<file path="config.mk">
export PLATFORM = asap7
export DESIGN_NAME = rr_delay_arbiter
export DESIGN_NICKNAME = d
export VERILOG_FILES = /design/src/rtl/rr_delay_arbiter.sv
export SDC_FILE = /design/constraint.sdc
export NUM_CORES = 1
export LEC_CHECK = 0
export ABC_CLOCK_PERIOD_IN_PS = 380
export BUFFER_PORTS_ARGS = -buffer_cell BUFx2_ASAP7_75t_R
export CAP_MARGIN = 20
export CORE_MARGIN = 1.2
export CORE_UTILIZATION = 40
export CORNER = WC
export CTS_CLUSTER_SIZE = 25
export DETAILED_ROUTE_END_ITERATION = 16
export PLACE_DENSITY = 0.69
export SYNTH_ARGS = -nofsm -noshare
export SYNTH_HDL_FRONTEND = slang
export SYNTH_SLANG_ARGS = --single-unit
</file>
<file path="constraint.sdc">
# times in ps, capacitances in fF
create_clock -name clk -period 380 [get_ports clk]
set_input_delay 19 -clock clk [delete_from_list [all_inputs] [get_ports clk]]
set_output_delay 19 -clock clk [all_outputs]
set_load 2 [all_outputs]
</file>
<file path="src/rtl/rr_delay_arbiter.sv">
// Round-robin arbiter feeding one shared registered 1-cycle delay stage.
// Ports: clk/reset, req_valid/req_ready/req_data per requester, out_valid/out_ready/out_data/out_id, xfer_count.
module rr_delay_arbiter #(
  parameter int NUM_REQ = 4,
  parameter int DATA_W  = 8,
  parameter int ID_W    = 2,
  parameter int CNT_W   = 16
) (
  input  logic                      clk,
  input  logic                      reset,
  input  logic [NUM_REQ-1:0]        req_valid,
  output logic [NUM_REQ-1:0]        req_ready,
  input  logic [NUM_REQ*DATA_W-1:0] req_data,
  output logic                      out_valid,
  input  logic                      out_ready,
  output logic [DATA_W-1:0]         out_data,
  output logic [ID_W-1:0]           out_id,
  output logic [CNT_W-1:0]          xfer_count
);

  localparam logic [ID_W:0] NREQ  = NUM_REQ[ID_W:0];
  localparam logic [ID_W:0] ONE_W = {{ID_W{1'b0}}, 1'b1};

  logic              out_valid_q, out_valid_d;
  logic [DATA_W-1:0] out_data_q, out_data_d;
  logic [ID_W-1:0]   out_id_q, out_id_d;
  logic [ID_W-1:0]   rr_ptr_q, rr_ptr_d;
  logic [CNT_W-1:0]  xfer_count_q, xfer_count_d;

  logic                 stage_free;
  logic                 any_valid;
  logic                 xfer;
  logic [2*NUM_REQ-1:0] dbl;
  logic [NUM_REQ-1:0]   rot;
  logic [ID_W-1:0]      off;
  logic                 found;
  logic [ID_W:0]        gsum;
  logic [ID_W-1:0]      grant;
  logic [ID_W:0]        nsum;
  logic [DATA_W-1:0]    win_data;

  assign stage_free = !out_valid_q || out_ready;
  assign any_valid  = |req_valid;
  assign xfer       = !reset && stage_free && any_valid;

  // Rotate so bit 0 is the requester at rr_ptr; first set bit is the offset.
  always_comb begin
    dbl   = {req_valid, req_valid} >> rr_ptr_q;
    rot   = dbl[NUM_REQ-1:0];
    off   = '0;
    found = 1'b0;
    for (int k = 0; k < NUM_REQ; k++) begin
      if (!found && rot[k]) begin
        off   = k[ID_W-1:0];
        found = 1'b1;
      end
    end
    gsum = {1'b0, rr_ptr_q} + {1'b0, off};
    if (gsum >= NREQ) gsum = gsum - NREQ;
    grant = gsum[ID_W-1:0];
  end

  always_comb begin
    req_ready = '0;
    win_data  = '0;
    for (int k = 0; k < NUM_REQ; k++) begin
      if (grant == k[ID_W-1:0]) begin
        req_ready[k] = xfer;
        win_data     = req_data[k*DATA_W +: DATA_W];
      end
    end
  end

  always_comb begin
    out_valid_d  = out_valid_q;
    out_data_d   = out_data_q;
    out_id_d     = out_id_q;
    rr_ptr_d     = rr_ptr_q;
    xfer_count_d = xfer_count_q;
    nsum         = {1'b0, grant} + ONE_W;
    if (nsum == NREQ) nsum = '0;
    if (xfer) begin
      out_valid_d  = 1'b1;
      out_data_d   = win_data;
      out_id_d     = grant;
      rr_ptr_d     = nsum[ID_W-1:0];
      xfer_count_d = xfer_count_q + CNT_W'(1);
    end else if (stage_free) begin
      out_valid_d = 1'b0;
    end
  end

  always_ff @(posedge clk) begin
    if (reset) begin
      out_valid_q  <= 1'b0;
      out_data_q   <= '0;
      out_id_q     <= '0;
      rr_ptr_q     <= '0;
      xfer_count_q <= '0;
    end else begin
      out_valid_q  <= out_valid_d;
      out_data_q   <= out_data_d;
      out_id_q     <= out_id_d;
      rr_ptr_q     <= rr_ptr_d;
      xfer_count_q <= xfer_count_d;
    end
  end

  assign out_valid  = out_valid_q;
  assign out_data   = out_data_q;
  assign out_id     = out_id_q;
  assign xfer_count = xfer_count_q;

endmodule

</file>
==> results of run 1 <==
-- cell usage after synthesis, types with 2 or more instances --
cell type	number
AND2x2	10
AND3x1	18
AND4x1	2
AND5x1	2
AO21x1	12
AOI211x1	2
AOI21x1	11
AOI221x1	8
BUFx2	5
BUFx3	2
BUFx5	2
BUFx6f	11
DFFHQNx1	29
INVx1	36
NAND2x1	6
NOR2x1	5
OA211x2	5
OA21x2	11
OAI21x1	3
OAI22x1	8
OR2x2	10
OR3x1	10
OR4x1	2
OR5x1	3
XNOR2x2	10
-- worst paths after layout --
| kind | from | to | slack (ps) | cells after the start |
|---|---|---|---|---|
| max | rr_ptr_q[0] | req_ready[0] | -56 | 7 |
| min | req_data[11] | out_data[3] | 3 | 4 |
| max reg2reg | rr_ptr_q[1] | out_data[6] | -44 | 8 |
| min reg2reg | out_id[0] | out_id[0] | 75 | 1 |
-- metrics by stage --
| stage | cell area (µm²) | util | instances | hold slack (ps) | TNS [ps] |
|---|---|---|---|---|---|
| finish | 41.3 | 0.579 | 433 | 3.00 | -510 |
| global placement | 36.2 | 0.508 | 375 | 59.9 | -63.1 |
| floorplan | 29.6 | - | 234 | 31.2 | -52.9 |
| detailed placement | 36.2 | 0.508 | 375 | 60.1 | -95.9 |
| global route | 41.3 | 0.579 | 433 | 0.381 | -706 |
| CTS | 40.7 | 0.569 | 425 | 0.385 | -433 |
-- power breakdown --
group / switching [mW] / total (mW) / internal [mW]
clock network: 0.0233 / 0.0397 / 0.0164
logic: 0.0367 / 0.0798 / 0.0427
registers: 0.00337 / 0.0824 / 0.0790
-- state kept, by name (all words and copies together), names as in the netlist --
name and flops:
out_data 8, xfer_count 16, out_id 2, rr_ptr_q 2, out_valid 1
-- final cells by class --
type                    count  area [µm²]
well taps                  62        1.81
clock buffers               8       0.583
fillers                   379        30.1
flip-flops and latches     29        8.46
repair buffers            150        11.8
multi-input cells         147        17.1
inverters                  37        1.65
-- routing by layer --
metal  share of wire  vias to the layer above  GRT usage
M1                 -                     1075          -
M2              0.36                     1343      0.152
M3              0.49                      159      0.152
M4             0.088                       43     0.0233
M5             0.065                        0     0.0289
M6                 0                        0          0
M7                 0                        -          0
-- worst max-delay path, delay by kind of cell, from the launching register on --
family	cells	cell delay, ps
and+or+nand+nor	2	60
buffers and inverters	3	82
DFF	1	99
AOI/OAI and AO/OA	2	102
-- cell families (layout without fill, tap and decap cells) --
kind of cell              count (synthesis)  in the layout  share of synthesized area
AOI/OAI and AO/OA                        64             64                      0.281
buffers and inverters                    58            195                      0.140
DFF                                      29             29                      0.286
xor gates and xnor gates                 10             10                     0.0543
and+or+nand+nor                          73             73                      0.238
-- what timing repair did --
item / in CTS / in global routing
pin swaps: 25 / 8
endpoints found under the hold margin: 12 / 4
gates resized for setup: 19 / 8
hold buffers: 30 / 6
setup endpoints to repair: 13 / 15
setup buffers: 12 / 4
==> summary.md, run 1 <==
| Metric | Value |
|---|---|
| Chip height | 11.0 µm |
| Tot Pwr | 0.202 mW |
| Clock buffer depth | 2 |
| Gate Count Post-Synth | 234 |
| Synth top area cells | DFFHQNx1, AOI221x1, BUFx6f |
| Via count | 2620 |
| Die Area | 121 µm² |
| Share of cells above drive strength 1 | 0.577 |
| # DRC | 0 |
| Max-slew violations | 0 |
| CTS buffer count | 5 |
| Final Skew | 6.32 ps |
| Final Cycle Share | 1.15 |
| Cells along the critical path | BUFx6f -> NAND2x2 -> OA211x2 -> OA21x2 -> OR3x1 -> INVx1 -> BUFx3 |
| CP Capture Type | primary output |
| Pwr/cell area | 4880 nW/µm² |
| Failing checks | negative setup slack |
| WL M4 | 64 µm |
| CTS root buffer | BUFx2 |
| Async set or reset register ratio after synthesis | 0 |
| DR WL/cell | 1.68 µm |
| Global-route wire length before repair | 1160 µm |
| CP startpoint kind | flop |
| Area grow syn2layout | 40.0% |
| Final hold vios | 0 |
| Slew margin rel. | 0.705 |
| Worst Path Max Fanout | 3 |
| Fmax | 2290 MHz |
| Yosys warns | 1 |
| Final #Nets | 409 |
| Final setup violation count | 14 |
| Peak supply drop | 1.54 mV |
| FF+latch count, synth | 29 |
| Worst skew pair latency | 73 ps |
| Synth Cell Area | 29.5 µm² |
| Min-delay worst type | in -> reg |
| Mapped Nets | 273 |
| M3 wire length | 356 µm |
| Grt ovf | 0 |
| Slowest stage delay, CP | 99 ps |
| Global-route usage over all layers | 0.0735 |
| M2 WL | 259 µm |
| Post-layout min period | 436 ps |
| # diodes | 0 |
| Worst Path Arrival | 417 ps |
| Final worst slack | -56.5 ps |
| Commonest non-fill, non-tap cells in the layout | BUFx2, INVx1, DFFHQNx1, AND3x1, BUFx3 |
| Core box area | 71.4 µm² |
| CTS tree | done |
| Worst Tran Pin Value | 94.4 ps |
| Slowest CP cell | DFFHQNx1 |
| Largest net degree at the start of global routing | 16 |
| Vias/cell | 6.05 |
| Clk slew on worst S/H paths | 43 ps |
| Die width | 11.0 µm |
| DP Worst Slack | -14.0 ps |
| Mean cell area of the mapped netlist | 0.126 µm² |
| Initial core utilization | 0.413 |
| Ys flop type | DFFHQNx1 |
| Boundary pin count | 70 |
| Required @ worst endpoint | 361 ps |
| 1st-iter DRT viols | 37 |
| H-tree levels | 2 |
| RSZ-0062 raised after global routing | true |
| DPL Wire Length | 527 µm |
| Routability congestion estimate | 0.516 |
| Routed wire length | 728 µm |
| Post-synth top area cell | DFFHQNx1 |
| Post-route antenna net violation count | 0 |
| Rows | 31 |
| Commonest non-fill, non-tap cell in the layout | BUFx2 |
| Status | complete, but fails checks |
| Share of the synthesized area in the top cell type | 0.286 |
| TritonCTS Sinks | 29 |
| Max Cap Viol | 0 |
| Critical path class | reg -> out |
| DRT Pass-1 Iters | 2 |
| Static leakage | 529 nW |
| Sequential share of the synthesized area | 0.286 |
| Port buffer count | 69 |
| Count of different cell masters after synthesis | 36 |
| Vias in the first global route | 2553 |
Note: power is estimated with default switching activity, not from simulation.
==> inputs of run 2 (changes only) <==
--- a/config.mk
+++ b/config.mk
@@ -11,8 +11,10 @@
 export CORE_MARGIN = 1.2
 export CORE_UTILIZATION = 40
 export CORNER = WC
+export CTS_BUF_LIST = BUFx4_ASAP7_75t_R BUFx8_ASAP7_75t_R
 export CTS_CLUSTER_SIZE = 25
 export DETAILED_ROUTE_END_ITERATION = 16
+export GPL_TIMING_DRIVEN = 0
 export PLACE_DENSITY = 0.69
 export SYNTH_ARGS = -nofsm -noshare
 export SYNTH_HDL_FRONTEND = slang
==> run 2 against run 1 <==
  * The flow still finishes with violations (negative setup slack)
  * Critical path type is now reg -> reg
  * Hold slack got worse by 1.7 ps
  * Critical path depth rose by 1
  * Total power rose by 7.8%
  * Sequential share of layout area fell by 0.30 points
  * Sequential power barely moved
  * Largest cell class unchanged
  * Routed wire length rose by 0.55%
  * Via count fell by 0.38%
  * Clock skew fell by 2.3 ps
  * Core utilization rose by 0.86 points
  * Clock power rose by 33%
  * Flip-flop and latch count did not move
  * Maximum frequency rose by 1.5%
==> summary.md, run 2 (synthesis results as in run 1) <==
| Metric | Value |
|---|---|
| M3 wire length | 341 µm |
| RSZ-0062 raised after global routing | true |
| Chip height | 11.0 µm |
| Core box area | 71.4 µm² |
| Max Cap Viol | 0 |
| Crit-path most repeated cell | BUFx6f |
| Via count | 2610 |
| Min-delay worst type | in -> reg |
| Final Skew | 4.02 ps |
| Fill cell count | 388 |
| Commonest non-fill, non-tap cell in the layout | BUFx2 |
| Slowest stage delay, CP | 84 ps |
| Worst Path Max Fanout | 7 |
| CP startpoint kind | flop |
| Vias/cell | 6.10 |
| Rows | 31 |
| Final #Nets | 405 |
| Share of cells above drive strength 1 | 0.574 |
| Largest register FFs | 16 |
| Slowest CP cell | DFFHQNx1 |
| Hold path depth | 4 |
| Final Cycle Share | 1.13 |
| Grt ovf | 0 |
| Post-layout min period | 430 ps |
| Port buffer count | 65 |
| DPL Wire Length | 511 µm |
| Final Util | 0.587 |
| CTS buffer count | 5 |
| Static leakage | 553 nW |
| CTS tree | done |
| # diodes | 0 |
| Critical path class | reg -> reg |
| Post-route antenna net violation count | 0 |
| Global-route wire length before repair | 1160 µm |
| M2 WL | 276 µm |
| Final instance area | 41.9 µm² |
| Commonest non-fill, non-tap cells in the layout | BUFx2, INVx1, DFFHQNx1, BUFx6f, AND3x1 |
| Boundary pin count | 70 |
| Die Area | 121 µm² |
| Die width | 11.0 µm |
| # DRC | 0 |
| Clk slew on worst S/H paths | 30 ps |
| Failing checks | negative setup slack |
| Fmax | 2320 MHz |
| CP Capture Type | flop |
| Final setup violation count | 13 |
| Clock buffer depth | 2 |
| DRT Pass-1 Iters | 3 |
| Area grow syn2layout | 42.1% |
| Status | complete, but fails checks |
| H-tree levels | 2 |
| TritonCTS Sinks | 29 |
| Global-route usage over all layers | 0.0745 |
| Peak supply drop | 1.55 mV |
| Required @ worst endpoint | 453 ps |
| Final hold vios | 0 |
| Vias in the first global route | 2515 |
| Placed inst area | 36.1 µm² |
| Max-slew violations | 0 |
| Routed wire length | 732 µm |
| Worst Tran Pin Value | 89.1 ps |
| Final worst slack | -50.2 ps |
| Reg2reg setup slack | -50 ps |
| Cells along the critical path | BUFx6f -> OR2x2 -> OA222x2 -> BUFx3 -> BUFx6f -> AND2x4 -> OR5x1 -> OA211x2 |
| Pwr/cell area | 5190 nW/µm² |
| CTS root buffer | BUFx4 |
| Cell depth of the worst flop-to-flop path | 8 |
| Initial core utilization | 0.413 |
| Worst skew pair latency | 77 ps |
| Largest net degree at the start of global routing | 11 |
| Slew margin rel. | 0.722 |
| WL M4 | 64 µm |
| 1st-iter DRT viols | 59 |
| Worst Path Arrival | 503 ps |
| Routability congestion estimate | 0.538 |
| DR WL/cell | 1.71 µm |
run 2: changes by cell type in the layout (fill, tap and decap cells not counted), sizes merged:
cell and change:
BUF -5
run 2: path summary, 6_finish.rpt:
kind | startpoint | end
setup reg to reg | rr_ptr_q[1] | out_data[6]
hold / removal | req_data[23] | out_data[7]
hold reg to reg | out_id[0] | out_id[0]
setup / recovery | rr_ptr_q[1] | out_data[6]
run 2: critical path, delay by kind of cell, from the launching register on:
family	cells	cell delay (ps)
AOI/OAI and AO/OA	2	113
buffers and inverters	3	97
DFF	1	84
and+or+nand+nor	3	129
run 2: routing by layer:
| metal | vias up | GRT usage | share of wire |
|---|---|---|---|
| M7 | - | 0 | 0 |
| M6 | 0 | 0 | 0 |
| M5 | 0 | 0.0351 | 0.067 |
| M4 | 42 | 0.0279 | 0.087 |
| M3 | 159 | 0.147 | 0.47 |
| M2 | 1343 | 0.154 | 0.38 |
| M1 | 1066 | - | - |
run 2: timing repair:
action / in CTS / in global routing
setup buffers: 15 / 19
pin swaps: 19 / 18
setup endpoints to repair: 7 / 16
hold buffers: 35 / 0
hold endpoints to repair: 8 / 0
gates resized for setup: 17 / 20
run 2: per-stage QoR:
stage | setup TNS (ps) | hold slack, ps | worst slack [ps] | power [mW] | cells
detailed placement | -109 | 59.7 | -46.2 | 0.154 | 361
global placement | -102 | 59.3 | -44.5 | 0.154 | 361
CTS | -403 | 0.0461 | -67.0 | 0.215 | 416
floorplan | -52.9 | 31.2 | -29.8 | 0.137 | 234
global route | -468 | 0.879 | -65.1 | 0.225 | 428
finish | -303 | 1.31 | -50.2 | 0.218 | 428
run 2: area by class of cell:
type	count	area, µm²	area share
Timing Repair Buffer	133	10.6	0.252
Multi-Input combinational cell	147	17.1	0.407
Inverter	37	1.66	0.0396
Clock buffer	7	0.787	0.0188
Buffer	13	1.59	0.0379
Tap cell	62	1.81	0.0431
Sequential cell	29	8.46	0.202
run 2: power breakdown:
part           total, mW  leakage, nW  switching [mW]  internal, mW
clock             0.0527         13.2          0.0237        0.0290
combinational     0.0825          460          0.0374        0.0447
sequential        0.0824         79.6         0.00297        0.0793
total              0.218          553          0.0640         0.153
==> inputs of run 3 (changes only) <==
--- a/config.mk
+++ b/config.mk
@@ -5,17 +5,18 @@
 export SDC_FILE = /design/constraint.sdc
 export NUM_CORES = 1
 export LEC_CHECK = 0
+export ABC_AREA = 1
 export ABC_CLOCK_PERIOD_IN_PS = 380
 export BUFFER_PORTS_ARGS = -buffer_cell BUFx2_ASAP7_75t_R
 export CAP_MARGIN = 20
-export CORE_MARGIN = 1.2
+export CORE_MARGIN = 0.75
 export CORE_UTILIZATION = 40
 export CORNER = WC
 export CTS_BUF_LIST = BUFx4_ASAP7_75t_R BUFx8_ASAP7_75t_R
 export CTS_CLUSTER_SIZE = 25
 export DETAILED_ROUTE_END_ITERATION = 16
 export GPL_TIMING_DRIVEN = 0
-export PLACE_DENSITY = 0.69
+export PLACE_DENSITY = 0.68
 export SYNTH_ARGS = -nofsm -noshare
 export SYNTH_HDL_FRONTEND = slang
 export SYNTH_SLANG_ARGS = --single-unit
==> run 3 against run 2 <==
  * The run ends with negative hold slack, negative setup slack unresolved
  * Sequential power grew 6.7%
  * Clock skew shrank 0.31 ps
  * Clock power shrank 1%
  * Die area shrank 5.1%
  * Flip-flop and latch count is the same
  * Via count grew 7.0%
  * Sequential share of layout area shrank 2.6 points
  * Critical path type is now reg -> out
  * Largest power group unchanged
==> summary.md, run 3 <==
| Metric | Value |
|---|---|
| Status | complete, but fails checks |
| Failing checks | negative hold slack, negative setup slack |
| FF+latch count, synth | 29 |
| Post-route antenna net violation count | 0 |
| Post-layout min period | 559 ps |
| Slowest CP cell | DFFHQNx1 |
| Max-slew violations | 0 |
| Worst Path Max Fanout | 7 |
| Simple-gate share of the synthesized area | 0.430 |
| Final worst slack | -179 ps |
| TritonCTS Sinks | 29 |
| Worst Tran Pin Value | 125 ps |
| RSZ-0062 raised after global routing | true |
| Mean cell area of the mapped netlist | 0.117 µm² |
| Top-count cell post-synth | INVx1 |
| Largest register FFs | 16 |
| 1st-iter DRT viols | 11 |
| Async set or reset register ratio after synthesis | 0 |
| Commonest non-fill, non-tap cells in the layout | BUFx2, INVx1, NOR2x1, AOI21x1, DFFHQNx1 |
| Slew margin rel. | 0.608 |
| DPL Wire Length | 524 µm |
| Worst skew pair latency | 76 ps |
| Vias in the first global route | 2806 |
| Largest net degree at the start of global routing | 11 |
| Area grow syn2layout | 42.2% |
| Final Skew | 3.70 ps |
| Synth top area cells | DFFHQNx1, AOI21x1, NOR2x1 |
| Global-route wire length before repair | 1200 µm |
| Fill cell count | 452 |
| CP startpoint kind | flop |
| Mapped Nets | 330 |
| Die width | 10.7 µm |
| Most frequent cells after synthesis | INVx1, NOR2x1, NAND2x1 |
| Critical path class | reg -> out |
| Global-route usage over all layers | 0.0819 |
| Boundary pin count | 70 |
| Post-synth top area cell | DFFHQNx1 |
| Fmax | 1790 MHz |
| Ys flop type | DFFHQNx1 |
| Routability congestion estimate | 0.537 |
| Grt ovf | 0 |
| Synth Cell Area | 33.9 µm² |
| Vias/cell | 5.71 |
| Final setup violation count | 21 |
| Main combinational cell family by area after synthesis | simple AND/OR/NAND/NOR gates |
| Sequential share of the synthesized area | 0.249 |
| Yosys warns | 1 |
| Count of different cell masters after synthesis | 27 |
| Share of cells above drive strength 1 | 0.487 |
| CP Capture Type | primary output |
| Die Area | 115 µm² |
| CTS root buffer | BUFx4 |
| # diodes | 0 |
| XOR/XNOR Fraction of Synth Area | 0 |
| Chip height | 10.7 µm |
| Worst Path Arrival | 540 ps |
| Slowest stage delay, CP | 82 ps |
| Routed wire length | 710 µm |
| Post-synthesis compound-gate area fraction | 0.209 |
| Commonest non-fill, non-tap cell in the layout | BUFx2 |
| Rows | 33 |
| Initial core utilization | 0.415 |
| CTS buffer count | 5 |
| Final instance area | 48.2 µm² |
| # DRC | 0 |
| Tot Pwr | 0.365 mW |
| H-tree levels | 2 |
| Max Cap Viol | 0 |
| Cells along the critical path | BUFx12 -> BUFx12f -> NOR2x2 -> BUFx3 -> OAI21x1 -> NAND2x1 -> NAND2x1 -> AOI21x1 -> NOR2x2 -> BUFx12f -> NOR2x2 -> INVx2 -> NOR2x1 -> BUFx3 |
| Pwr/cell area | 7570 nW/µm² |
| CTS tree | done |
| Via count | 2793 |
| DRT Pass-1 Iters | 2 |
| Core box area | 81.8 µm² |
| Area share of fa/ha/maj cells after synthesis | 0 |
| Share of the synthesized area in the top cell type | 0.249 |
| DR WL/cell | 1.45 µm |
| Static leakage | 609 nW |
| Port buffer count | 68 |
| Gate Count Post-Synth | 291 |
| Placed inst area | 41.5 µm² |
| Min-delay worst type | in -> reg |
| Clock buffer depth | 2 |
| Hold slack | -0.439 ps |
| Peak supply drop | 2.33 mV |
| Final Cycle Share | 1.47 |
| Final #Nets | 462 |
| Clk slew on worst S/H paths | 28 ps |
| Required @ worst endpoint | 361 ps |
| Final hold vios | 1 |
| Crit-path most repeated cell | NOR2x2 |
-- run 3: logic make-up (layout without fill, tap and decap cells) --
kind of cell | Yosys count | after routing
AOI/OAI and AO/OA | 64 | 64
buffers and inverters | 63 | 195
DFF | 29 | 29
and+or+nand+nor | 135 | 135
-- run 3: what timing repair did --
action | CTS | global route
setup buffers | 34 | 12
hold buffers | 13 | 0
resized for setup | 33 | 10
gates cloned | 1 | 0
pin swaps | 18 | 14
hold endpoints to repair | 8 | 0
setup endpoints to repair | 22 | 26
-- run 3: report_power, final --
group	internal [mW]	switching (mW)	leakage, nW	total [mW]
registers	0.0839	0.00388	79.1	0.0879
clock network	0.0290	0.0230	13.2	0.0521
logic	0.0975	0.127	517	0.225
total	0.210	0.154	609	0.365
-- run 3: worst paths after layout --
check / from / to / slack [ps] / depth (start not counted)
setup / recovery: rr_ptr_q[0] / req_ready[0] / -179 / 14
hold / removal: req_data[16] / out_data[0] / -0.4 / 5
setup reg to reg: rr_ptr_q[0] / out_data[2] / -174 / 17
hold reg to reg: xfer_count[14] / xfer_count[14] / 78 / 1
-- run 3: per-stage QoR --
| step | cells | utilization | hold WS (ps) | TNS, ps | worst slack (ps) |
|---|---|---|---|---|---|
| after floorplan | 291 | - | 30.7 | -1652 | -118 |
| after global placement | 425 | 0.507 | 60.0 | -2243 | -160 |
| after detailed placement | 425 | 0.507 | 60.6 | -2278 | -161 |
| after CTS | 480 | 0.577 | 0.217 | -2447 | -186 |
| after global routing | 489 | 0.590 | 2.47 | -2927 | -203 |
| final | 489 | 0.590 | -0.439 | -2530 | -179 |
-- run 3: layer usage --
layer	track usage	vias to the layer above	wire (µm)
M3	0.170	132	346
M5	0.0203	0	22
M2	0.169	1455	275
M6	0	0	0
M7	0	-	0
M1	-	1181	-
M4	0.0372	25	65
-- run 3: final cells by class --
class                           count  area [µm²]  area share
Multi-Input combinational cell    199        23.2       0.480
Timing Repair Buffer              126        10.1       0.210
Sequential cell                    29        8.46       0.175
Inverter                           53        2.52      0.0523
Tap cell                           66        1.92      0.0399
Buffer                              9        1.27      0.0263
Clock buffer                        7       0.787      0.0163
-- run 3: worst max-delay path: cells and delay by family, from the launching register on --
family	cells	cell delay [ps]
buffers and inverters	6	191
AOI/OAI and AO/OA	2	47
DFF	1	82
and+or+nand+nor	6	140
